===== config.mk =====
export PLATFORM = asap7
export DESIGN_NAME = pit_irq_arbiter
export DESIGN_NICKNAME = d
export VERILOG_FILES = /design/src/rtl/pit_irq_pkg.sv /design/src/rtl/pit_rr_picker.sv /design/src/rtl/pit_irq_arbiter.sv
export SDC_FILE = /design/constraint.sdc
export NUM_CORES = 1
export LEC_CHECK = 0
export BUFFER_PORTS_ARGS = -buffer_cell BUFx2_ASAP7_75t_R
export CAP_MARGIN = 20
export CORE_MARGIN = 2.5
export CORE_UTILIZATION = 45
export CORNER = BC
export CTS_CLUSTER_SIZE = 25
export DETAILED_ROUTE_END_ITERATION = 7
export HOLD_SLACK_MARGIN = 8.0
export PLACE_DENSITY = 0.69
export SETUP_SLACK_MARGIN = 50.0
export SLEW_MARGIN = 0
export SYNTH_ARGS = -nofsm -noshare
export SYNTH_HDL_FRONTEND = slang
export SYNTH_SLANG_ARGS = --single-unit
export TNS_END_PERCENT = 20

===== constraint.sdc =====
# times in ps, capacitances in fF
create_clock -name clk_i -period 330 [get_ports clk_i]
set_input_delay 33 -clock clk_i [delete_from_list [all_inputs] [get_ports clk_i]]
set_output_delay 33 -clock clk_i [all_outputs]
set_load 1 [all_outputs]

===== src/rtl/pit_irq_pkg.sv =====
// Shared types and constants for the timer interrupt arbiter.
// Contents:
//   state_e    - arbiter FSM states (idle, offering, in service)
//   LostCntW   - width of each per-source lost-event counter
//   LostCntMax - saturation value of the lost-event counters
package pit_irq_pkg;

    typedef enum logic [1:0] {
        StIdle,
        StOffer,
        StService
    } state_e;

    localparam int unsigned LostCntW = 4;
    localparam logic [LostCntW-1:0] LostCntMax = 4'd15;

endpackage


===== src/rtl/pit_rr_picker.sv =====
// Combinational round-robin picker.
// Search starts one past the previous winner and wraps; the first set request wins.
// Ports:
//   req_i    - request vector (pending & mask)
//   last_i   - ID of the previously completed source
//   found_o  - at least one request is set
//   winner_o - ID of the selected request (0 when none)
module pit_rr_picker #(
    parameter int unsigned N_SRC = 4,
    parameter int unsigned ID_W  = 2
) (
    input  logic [N_SRC-1:0] req_i,
    input  logic [ID_W-1:0]  last_i,
    output logic             found_o,
    output logic [ID_W-1:0]  winner_o
);

    int unsigned idx;

    always_comb begin
        found_o  = 1'b0;
        winner_o = '0;
        idx      = 0;
        for (int unsigned off = 1; off <= N_SRC; off++) begin
            idx = (32'(last_i) + off) % N_SRC;
            if (!found_o && req_i[idx]) begin
                found_o  = 1'b1;
                winner_o = idx[ID_W-1:0];
            end
        end
    end

endmodule


===== src/rtl/pit_irq_arbiter.sv =====
// Interrupt arbiter and claim/complete controller for several minipit timers.
// Rising edges of each source set a pending bit; one masked-in pending source is
// offered at a time (round-robin) and sequenced through claim and complete.
// Optional feature macro: PIT_IRQ_LOST_CNT_EN adds per-source saturating
// lost-event counters and the lost_sel_i/lost_cnt_o read port.
// Ports:
//   clk_i       - clock
//   rst_ni      - synchronous active-low reset
//   src_irq_i   - per-source interrupt levels (rising edges count)
//   mask_i      - per-source arbitration enable
//   claim_i     - consumer accepts the offered interrupt
//   complete_i  - consumer finished servicing
//   irq_out_o   - an interrupt is being offered
//   irq_id_o    - ID of the offered or in-service source
//   pending_o   - captured, not-yet-claimed events
//   busy_o      - arbiter is not idle
//   lost_sel_i  - lost-counter select (macro only)
//   lost_cnt_o  - lost-event count of the selected source (macro only)
module pit_irq_arbiter
    import pit_irq_pkg::*;
#(
    parameter int unsigned N_SRC = 4,
    parameter int unsigned ID_W  = 2
) (
    input  logic                clk_i,
    input  logic                rst_ni,
    input  logic [N_SRC-1:0]    src_irq_i,
    input  logic [N_SRC-1:0]    mask_i,
    input  logic                claim_i,
    input  logic                complete_i,
    output logic                irq_out_o,
    output logic [ID_W-1:0]     irq_id_o,
    output logic [N_SRC-1:0]    pending_o,
    output logic                busy_o
`ifdef PIT_IRQ_LOST_CNT_EN
    ,
    input  logic [ID_W-1:0]     lost_sel_i,
    output logic [LostCntW-1:0] lost_cnt_o
`endif
);

    state_e           state_q, state_d;
    logic [N_SRC-1:0] src_q;
    logic [N_SRC-1:0] pending_q, pending_d;
    logic             irq_out_q, irq_out_d;
    logic [ID_W-1:0]  irq_id_q, irq_id_d;
    logic [ID_W-1:0]  last_q, last_d;
    logic [N_SRC-1:0] rise;
    logic [N_SRC-1:0] pend_clr;
    logic             found;
    logic [ID_W-1:0]  winner;

    pit_rr_picker #(
        .N_SRC (N_SRC),
        .ID_W  (ID_W)
    ) u_picker (
        .req_i    (pending_q & mask_i),
        .last_i   (last_q),
        .found_o  (found),
        .winner_o (winner)
    );

    always_comb begin
        state_d   = state_q;
        irq_out_d = irq_out_q;
        irq_id_d  = irq_id_q;
        last_d    = last_q;
        pend_clr  = '0;
        rise      = src_irq_i & ~src_q;

        case (state_q)
            StIdle: begin
                if (found) begin
                    state_d   = StOffer;
                    irq_out_d = 1'b1;
                    irq_id_d  = winner;
                end
            end
            StOffer: begin
                if (claim_i) begin
                    pend_clr[irq_id_q] = 1'b1;
                    state_d            = StService;
                    irq_out_d          = 1'b0;
                end else if (!mask_i[irq_id_q]) begin
                    // Withdrawn: the event stays pending for a later offer.
                    state_d   = StIdle;
                    irq_out_d = 1'b0;
                end
            end
            StService: begin
                if (complete_i) begin
                    last_d  = irq_id_q;
                    state_d = StIdle;
                end
            end
            default: begin
                state_d   = StIdle;
                irq_out_d = 1'b0;
            end
        endcase

        // A new edge beats a same-cycle claim clear.
        pending_d = (pending_q & ~pend_clr) | rise;
    end

    always_ff @(posedge clk_i) begin
        if (!rst_ni) begin
            state_q   <= StIdle;
            src_q     <= '0;
            pending_q <= '0;
            irq_out_q <= 1'b0;
            irq_id_q  <= '0;
            last_q    <= ID_W'(N_SRC - 1);
        end else begin
            state_q   <= state_d;
            src_q     <= src_irq_i;
            pending_q <= pending_d;
            irq_out_q <= irq_out_d;
            irq_id_q  <= irq_id_d;
            last_q    <= last_d;
        end
    end

    assign irq_out_o = irq_out_q;
    assign irq_id_o  = irq_id_q;
    assign pending_o = pending_q;
    assign busy_o    = (state_q != StIdle);

`ifdef PIT_IRQ_LOST_CNT_EN
    logic [LostCntW-1:0] lost_q [N_SRC];
    logic [LostCntW-1:0] lost_d [N_SRC];

    // Lost = edge on an already-pending source that is not being claimed this cycle.
    always_comb begin
        for (int unsigned i = 0; i < N_SRC; i++) begin
            lost_d[i] = lost_q[i];
            if (rise[i] && pending_q[i] && !pend_clr[i] && (lost_q[i] != LostCntMax)) begin
                lost_d[i] = lost_q[i] + 1'b1;
            end
        end
    end

    always_ff @(posedge clk_i) begin
        if (!rst_ni) begin
            for (int unsigned i = 0; i < N_SRC; i++) begin
                lost_q[i] <= '0;
            end
        end else begin
            for (int unsigned i = 0; i < N_SRC; i++) begin
                lost_q[i] <= lost_d[i];
            end
        end
    end

    assign lost_cnt_o = lost_q[lost_sel_i];
`else
    // No lost-event counters in this build.
`endif

endmodule

==> flow_metrics.tcl, run 1 <==
set metrics [dict create \
    wl_per_cell_um 1.683 \
    worstMarginPinSlew_ps 55.45 \
    vias_per_cell 6.186 \
    dr.first_iter.drc_count 36 \
    die_h_um 10.30 \
    wl_um 271 \
    grt_usage_pct 3.154 \
    yosysSeqAreaShare_pct 34.64 \
    hold_viol_final 0 \
    synth_top_area_share_pct 34.64 \
    gp_congestion 0.4787 \
    core_um2 25.46 \
    clockRootBuffer "BUFx2" \
    num_antenna_cells 0 \
    slowest_delay_ps 61 \
    drive_above_1_share_pct 39.20 \
    holdBufCountCts 0 \
    die-area_um2 106.0 \
    synthesis.nets 117 \
    cp-start-kind "flop" \
    grt_max_degree 16 \
    peakVddDrop_v 0.003676 \
    cts_tree "built" \
    path_max_fanout 9 \
    area_growth_pct 20.44 \
    worstSetupEndpointType "output pin" \
    p_per_area_nw_per_um2 12290 \
    yosysTopAreaCell "DFFHQNx1" \
    use_m4_pct 2.073 \
    hp-class "input port to flop" \
    relSlewSlack_pct 82.67 \
    chipWidth_um 10.30 \
    synth-seq-cells 15 \
    fin_worst_skew_ps 2.576 \
    post_cts_resized 0 \
    clock_sinks 15 \
    synth_top_cells_by_area "DFFHQNx1 35%, OR3x1 6.9%, INVx1 5.2%, AND2x2 4.8%, OA211x2 4.6%" \
    cp_slowest_cell "DFFHQNx1" \
    cp_top_family "flip-flops" \
    max_cap_viol_count 0 \
    ios 20 \
    ys.flop_type "DFFHQNx1" \
    m3_usage_pct 5.371 \
    cp_cell_sequence "INVx1 > BUFx2" \
    top_usage_layer "M2" \
    path_buf_inv 2 \
    status "finished, final reports clean" \
    leakage_uw 0.008709 \
    synthDistinctLibCells 31 \
    grt_pass1_wl_um 439 \
    dp_hpwl_um 231.7 \
    grt_pass1_vias 935 \
    fin_area_um2 15.21 \
    async_reset_ff_share_pct 0 \
    vias 996 \
    syn_area_um2 12.63 \
    cts_inserted_buffers 3 \
    drtAntennaViolNets 0 \
    drc_errors 0 \
    setup-violations-final 0 \
    ctsLongestPathBuffers 2 \
    required_ps 297 \
    gr-usage-m2_pct 6.942 \
    period_minus_slack_ps 167.6 \
    num_rows 18 \
    rsz0062_at_grt "false" \
    fillers 135 \
    tns_ps 0 \
    post-cts-setup-buffers 0 \
    clk_pin_slew_worst_paths_ps 21 \
    fmax_mhz 5968 \
    postSynthCellCount 105 \
    post-route-period-util_pct 50.78 \
    slew_viol_final 0 \
    yosysWarnings 1 \
    firstDrtPassIters 4 \
    finalNetCount 138 \
    avgSynthCellArea_um2 0.1202 \
    clock_latency_ps 32 \
    portBuffers 19 \
    htree_num_levels 1 \
    dpl_cell_area_um2 14.76 \
    arrival_ps 135 \
    critPathKind "flop to output pin" \
    initial_utilization_pct 49.60 \
    grt_overflow 0 \
]
## cell usage after synthesis (2+ instances only)
cell,n
AOI21x1,3
INVx1,15
DFFHQNx1,15
OR3x1,10
AND2x2,7
OA21x2,5
OA211x2,5
AO32x1,4
NAND2x1,6
AO21x1,5
NOR2x1,2
INVx3,2
INVx2,4
AND3x1,4
OR5x1,2
## power breakdown
group / switching [µW] / total, µW / internal [µW]
registers: 7.70 / 83.9 / 76.2
clock network: 22.6 / 55.3 / 32.6
logic: 23.8 / 47.8 / 24.0
total: 54.1 / 187 / 133
## cell families after synthesis
logic type	share of synthesized area [%]
and+or+nand+nor	26.44
AOI/OAI and AO/OA	28.29
buffers and inverters	10.62
DFF	34.64
## cell usage in the layout, fill, tap and decap left out
master / netlist / layout
BUFx2: 1 / 22
INVx1: 15 / 15
DFFHQNx1: 15 / 15
OR3x1: 10 / 10
AND2x2: 7 / 7
NAND2x1: 6 / 6
AO21x1: 5 / 5
OA21x2: 5 / 5
OA211x2: 5 / 5
INVx2: 4 / 4
AND3x1: 4 / 4
AO32x1: 4 / 4
AOI21x1: 3 / 3
INVx3: 2 / 2
NOR2x1: 2 / 2
OR5x1: 2 / 2
AO221x1: 1 / 1
AO22x1: 1 / 1
OA31x2: 1 / 1
OR4x1: 1 / 1
AND4x1: 1 / 1
NOR3x1: 1 / 1
AND5x1: 1 / 1
OR2x2: 1 / 1
AOI22x1: 1 / 1
AO33x2: 1 / 1
AOI211x1: 1 / 1
OAI22x1: 1 / 1
OAI21x1: 1 / 1
BUFx12: 0 / 1
## worst register-to-register path, stage by stage, from the launching register on
cell and delay, ps:
DFFHQNx1 61, NAND2x1 9, OA211x2 26, OR5x1 37, AOI21x1 10, OA21x2 16
## final timing paths
kind	startpoint	endpoint	slack, ps	depth (start not counted)
worst max-delay path	irq_id_o[0]	irq_id_o[0]	162	2
worst min-delay path	src_irq_i[1]	src_q[1]	12	2
worst max register to register	irq_id_o[0]	irq_out_o	165	5
worst min register to register	src_q[3]	pending_o[3]	35	1
## metrics by stage
stage	instances	total power, µW	hold WS, ps	setup WS (ps)	utilization (%)
2_1_floorplan	105	122.2	34.88	167.4	-
3_5_place_dp	157	134.6	35.51	161.0	57.96
5_1_grt	161	192.6	10.61	156.5	59.74
6_report	161	186.9	11.65	162.4	59.74
4_1_cts	161	187.7	11.56	161.9	59.74
3_3_place_gp	157	134.4	35.05	163.3	57.96
## routing by layer
metal,part of all wire (%),vias to the layer above,wire length [µm]
M7,0,-,0
M6,0,0,0
M5,4.4,0,12
M4,13,12,36
M3,43,61,117
M2,39,512,105
M1,-,411,-
## cell type report
type	instances	area [µm²]	share of cell area, %
Multi-Input combinational cell	66	6.911	45.45
Timing Repair Buffer	19	1.385	9.108
Clock buffer	4	0.4520	2.972
Tap cell	36	1.050	6.903
Sequential cell	15	4.374	28.76
Inverter	21	1.035	6.807
## registers in the layout, summed over array words and instances (netlist names)
name and cells:
irq_id_o 2, last_q 2, src_q 4, state_q 2, pending_o 4, irq_out_o 1
(Power assumes the default switching activity.)
==> run 2: changes to the inputs <==
- PLACE_DENSITY: 0.69 -> 0.71
- clock period: 330 -> 140 ps (I/O delays scaled with it)
==> run 2 against run 1 <==
The run now ends with setup timing unresolved. Combinational power grew to 4.0 times the previous value. Register-to-register slack worse by 180 ps. Sequential cell count stayed put. Power grew to 2.8 times the previous value. Count of clock-buffer cells in the layout stayed put. Global-route usage is 0.73 points higher. Sequential power is 130% higher. First-iteration DRC count is 61% lower. Non-clock buffer count is 37 higher. Highest routed layer unchanged. Via count is 20% higher. Die area stayed put. Sequential share of layout area is 5.9 points lower. Critical path type is now flop to flop.
==> flow_metrics.tcl, run 2 (same netlist as run 1, synthesis figures left out) <==
set metrics [dict create \
    max_cap_viol_count 0 \
    holdWs_ps 10.11 \
    register_area_um2 4.389 \
    power_frac_comb_pct 37.1 \
    status "finished with violations" \
    cp_top_family "flip-flops" \
    drc_errors 0 \
    reg2reg_depth 5 \
    wl_m4_um 41 \
    worstReg2RegStart "irq_id_o[0]" \
    dp_hpwl_um 265.4 \
    grt_pass1_wl_um 540 \
    period_minus_slack_ps 153.1 \
    num_antenna_cells 0 \
    drtAntennaViolNets 0 \
    hold_viol_final 0 \
    grt_overflow 0 \
    core_um2 25.46 \
    die-area_um2 106.0 \
    hp-class "input port to flop" \
    postLayoutCoreUtil_pct 75.37 \
    r2r-end "irq_out_o" \
    slowest_delay_ps 52 \
    chipWidth_um 10.30 \
    vias 1193 \
    mostFrequentLayoutCell "BUFx2" \
    leakage_uw 0.01277 \
    ctsLongestPathBuffers 2 \
    portBuffers 19 \
    p_seq_share_pct 37.5 \
    grt_pass1_vias 1178 \
    htree_num_levels 1 \
    hold_end "state_q[1]" \
    cp_slowest_cell "DFFHQNx2" \
    violations "setup timing" \
    grt_max_degree 14 \
    die_h_um 10.30 \
    clk_pin_slew_worst_paths_ps 21 \
    worstSetupEndpointType "flop" \
    fin_worst_skew_ps 2.665 \
    finalNetCount 175 \
    relSlewSlack_pct 90.09 \
    worstMarginPinSlew_ps 31.71 \
    cts_tree "built" \
    dr_wl_m3_um 163 \
    slew_viol_final 0 \
    fin_area_um2 19.19 \
    final_cell_mix "25 x BUFx2, 22 x BUFx3, 14 x INVx1, 14 x DFFHQNx1, 12 x BUFx6f" \
    dpl_cell_area_um2 16.68 \
    path_buf_inv 0 \
    p_int_uw 370.3 \
    wl_um 337 \
    drive_above_1_share_pct 55.56 \
    cp_cell_sequence "NAND2x1 > OA211x2 > OR5x1 > AOI21x1 > OA21x2" \
    holdCritStartpoint "complete_i" \
    ff2ff_setup_slack_ps -13 \
    ios 20 \
    arrival_ps 180 \
    dr.first_iter.drc_count 14 \
    finalPower_uw 515.5 \
    initial_utilization_pct 49.60 \
    gp_congestion 0.4919 \
    path_max_fanout 6 \
    tns_ps -43.71 \
    required_ps 167 \
    post-route-period-util_pct 109.4 \
    hold-path-cell-count 4 \
    fmax_mhz 6531 \
    p_per_area_nw_per_um2 26870 \
    firstDrtPassIters 2 \
    p_switching_uw 145.2 \
    wl_m2_um 111 \
    setup-violations-final 7 \
    setup_ws_ps -13.12 \
    clkPwrFrac_pct 25.4 \
    p_sw_share_pct 28.17 \
    grt_usage_pct 3.880 \
    peakVddDrop_v 0.009474 \
    area_growth_pct 51.97 \
    fillers 119 \
    clockRootBuffer "BUFx2" \
    clock_latency_ps 32 \
    vias_per_cell 6.025 \
    wl_per_cell_um 1.702 \
    rsz0062_at_grt "true" \
    critPathKind "flop to flop" \
    cp-start-kind "flop" \
    multi_input_area_um2 6.940 \
    clock_sinks 15 \
    cts_inserted_buffers 3 \
    num_rows 18 \
]
-- run 2: changes by cell type in the layout (fill, tap and decap cells not counted), sizes merged --
cell and change:
BUF +37
-- run 2: final cells by class --
class,count,area share (%)
timing repair buffer,56,27.51
clock buffer,4,2.356
multi-input combinational,66,36.17
inverter,21,5.623
sequential,15,22.87
tap,36,5.471
-- run 2: worst min-delay path: stages --
cell and delay (ps):
BUFx2 10, BUFx2 12, OR3x1 13, AOI21x1 7
-- run 2: through the flow --
stage / worst slack, ps / instances
after floorplan: -19.44 / 105
after global placement: -17.09 / 179
after detailed placement: -19.90 / 179
after CTS: -12.46 / 197
after global routing: -15.31 / 198
final: -13.12 / 198
-- run 2: how the worst max path moves through the flow --
stage                startpoint        end  slack, ps  depth (start not counted)
finish              irq_id_o[0]  irq_out_o        -13                          5
global route        irq_id_o[0]  irq_out_o        -15                          5
CTS                 irq_id_o[0]  irq_out_o        -12                          5
detailed placement  irq_id_o[0]  irq_out_o        -20                          5
global placement    irq_id_o[0]  irq_out_o        -17                          5
floorplan           irq_id_o[1]  irq_out_o        -19                          5
-- run 2: power groups by stage --
stage               Sequential [µW]  Clock, µW  Combinational, µW
floorplan                       199          0               89.2
global placement                199          0                152
detailed placement              199          0                154
CTS                             193        131                188
global route                    194        138                199
finish                          193        131                191
-- run 2: what timing repair did --
item	4_1_cts	5_1_grt
pin swaps	10	4
hold buffers	11	0
gates resized for setup	27	2
endpoints found under the setup margin	19	19
setup buffers	3	1
hold endpoints to repair	12	0
-- run 2: routing by layer --
layer	vias up	track usage, %	share of wire (%)
M4	15	2.073	12
M3	76	7.692	48
M5	0	1.945	6.2
M6	0	0	0
M1	485	-	-
M7	-	0	0
M2	617	7.227	33
==> run 3: changes to the inputs <==
- CELL_PAD_IN_SITES_DETAIL_PLACEMENT: not set -> 1
- CELL_PAD_IN_SITES_GLOBAL_PLACEMENT: not set -> 1
- CORE_UTILIZATION: 45 -> 37
- PLACE_DENSITY: 0.71 -> 0.75
==> run 3 against run 2 <==
The flow still finishes with violations (setup timing). Power is 13% higher. Clock power is 44% higher. Wire length is 31% higher. Register-to-register slack worse by 6 ps. Design area is 3.2% higher. Combinational power is 6% higher. Critical path type unchanged. Largest power group is now combinational logic.
==> flow_metrics.tcl, run 3 (same netlist as run 1, synthesis figures left out) <==
set metrics [dict create \
    worstReg2RegStart "irq_id_o[0]" \
    grt_pass1_wl_um 656 \
    gr-usage-m2_pct 7.697 \
    violations "setup timing" \
    layout.cells.non_filler 204 \
    relSlewSlack_pct 86.99 \
    num_rows 20 \
    reg2reg_depth 5 \
    gp_congestion 0.4849 \
    vias 1260 \
    top_usage_layer "M3" \
    fin_worst_skew_ps 2.650 \
    cp_top_family "compound AO/OA/AOI/OAI gates" \
    dr.first_iter.drc_count 19 \
    ctsLongestPathBuffers 2 \
    final_cell_mix "28 x BUFx2, 18 x BUFx3, 14 x INVx1, 14 x DFFHQNx1, 14 x BUFx6f" \
    setup_ws_ps -18.97 \
    wl_per_cell_um 2.167 \
    critPathKind "flop to flop" \
    max_cap_viol_count 0 \
    dpl_cell_area_um2 16.94 \
    endpoint "irq_out_o" \
    cp.depth 5 \
    drtAntennaViolNets 0 \
    die-area_um2 117.5 \
    slowest_delay_ps 52 \
    finalPower_uw 583.7 \
    clockRootBuffer "BUFx2" \
    leakage_uw 0.01315 \
    dp_hpwl_um 299.8 \
    grt_usage_pct 4.408 \
    rsz0062_at_grt "true" \
    m3_usage_pct 9.481 \
    num_antenna_cells 0 \
    wl_um 442 \
    drive_above_1_share_pct 56.71 \
    post-route-period-util_pct 113.5 \
    cp_cell_sequence "NAND2x1 > OA211x2 > OR5x1 > AOI21x1 > OA21x2" \
    grt_max_degree 12 \
    die_h_um 10.84 \
    dp.cells 184 \
    fin_area_um2 19.80 \
    htree_num_levels 1 \
    chipWidth_um 10.84 \
    period_minus_slack_ps 159.0 \
    area_growth_pct 56.82 \
    slew_viol_final 0 \
    cp-start-kind "flop" \
    ios 20 \
    cts_inserted_buffers 3 \
    worstMarginPinSlew_ps 41.65 \
    grt_overflow 0 \
    use_m4_pct 2.192 \
    fmax_mhz 6291 \
    worstSetupEndpointType "flop" \
    portBuffers 19 \
    ff2ff_setup_slack_ps -19 \
    path_max_fanout 5 \
    place_ws_ps -22.52 \
    cp-startpoint "irq_id_o[0]" \
    cp_slowest_cell "DFFHQNx2" \
    hold_viol_final 0 \
    initial_utilization_pct 40.47 \
    clock_latency_ps 34 \
    setup-violations-final 10 \
    p_per_area_nw_per_um2 29480 \
    vias_per_cell 6.176 \
    r2r-end "irq_out_o" \
    path_buf_inv 0 \
    drc_errors 0 \
    finalNetCount 177 \
    arrival_ps 187 \
    mostFrequentLayoutCell "BUFx2" \
    cts_tree "built" \
    grt_pass1_vias 1249 \
    clock_sinks 15 \
    core_um2 31.20 \
    required_ps 168 \
    status "finished with violations" \
    firstDrtPassIters 3 \
    hp-class "input port to flop" \
    peakVddDrop_v 0.01773 \
    clk_pin_slew_worst_paths_ps 24 \
    holdWs_ps 14.64 \
]
## run 3: cell count changes in the layout (fill, tap and decap cells not counted), sizes merged
cell,change
BUF,+2
## run 3: cell type report
cell class	instances	area [µm²]
fillers	250	11.40
inverters	21	1.079
well taps	40	1.166
repair buffers	58	5.555
multi-input cells	66	6.955
flip-flops and latches	15	4.389
clock buffers	4	0.6561
## run 3: power breakdown
group          internal [µW]  total [µW]  switching [µW]
Sequential               180         194            14.1
Clock                    124         188            64.2
Combinational            119         202            83.4
Total                    422         584             162
## run 3: how the worst min path moves through the flow
stage | startpoint | endpoint | cells after the start
floorplan | rst_ni | src_q[0] | 1
global placement | src_irq_i[1] | src_q[1] | 2
detailed placement | src_irq_i[3] | src_q[3] | 2
CTS | src_irq_i[3] | src_q[3] | 4
global route | src_irq_i[3] | src_q[3] | 4
finish | src_irq_i[1] | src_q[1] | 4
## run 3: layer usage
metal,share of wire (%),wire length [µm]
M2,32,142
M3,52,231
M4,11,47
M5,4.5,20
M6,0,0
M7,0,0
## run 3: stage by stage
stage               TNS, ps  utilization [%]
global route         -102.8            63.46
global placement     -41.85            54.30
CTS                  -54.18            63.08
detailed placement   -57.77            54.30
finish               -75.56            63.46
floorplan            -54.24                -
## run 3: worst min-delay path, stage by stage
cell,delay [ps]
BUFx2,11
BUFx2,12
BUFx2,12
AND2x2,14
## run 3: timing repair
action | in CTS | in global routing
endpoints found under the setup margin | 19 | 19
hold buffers | 13 | 0
hold endpoints to repair | 14 | 0
pin swaps | 11 | 1
setup buffers | 2 | 1
gates resized for setup | 29 | 1
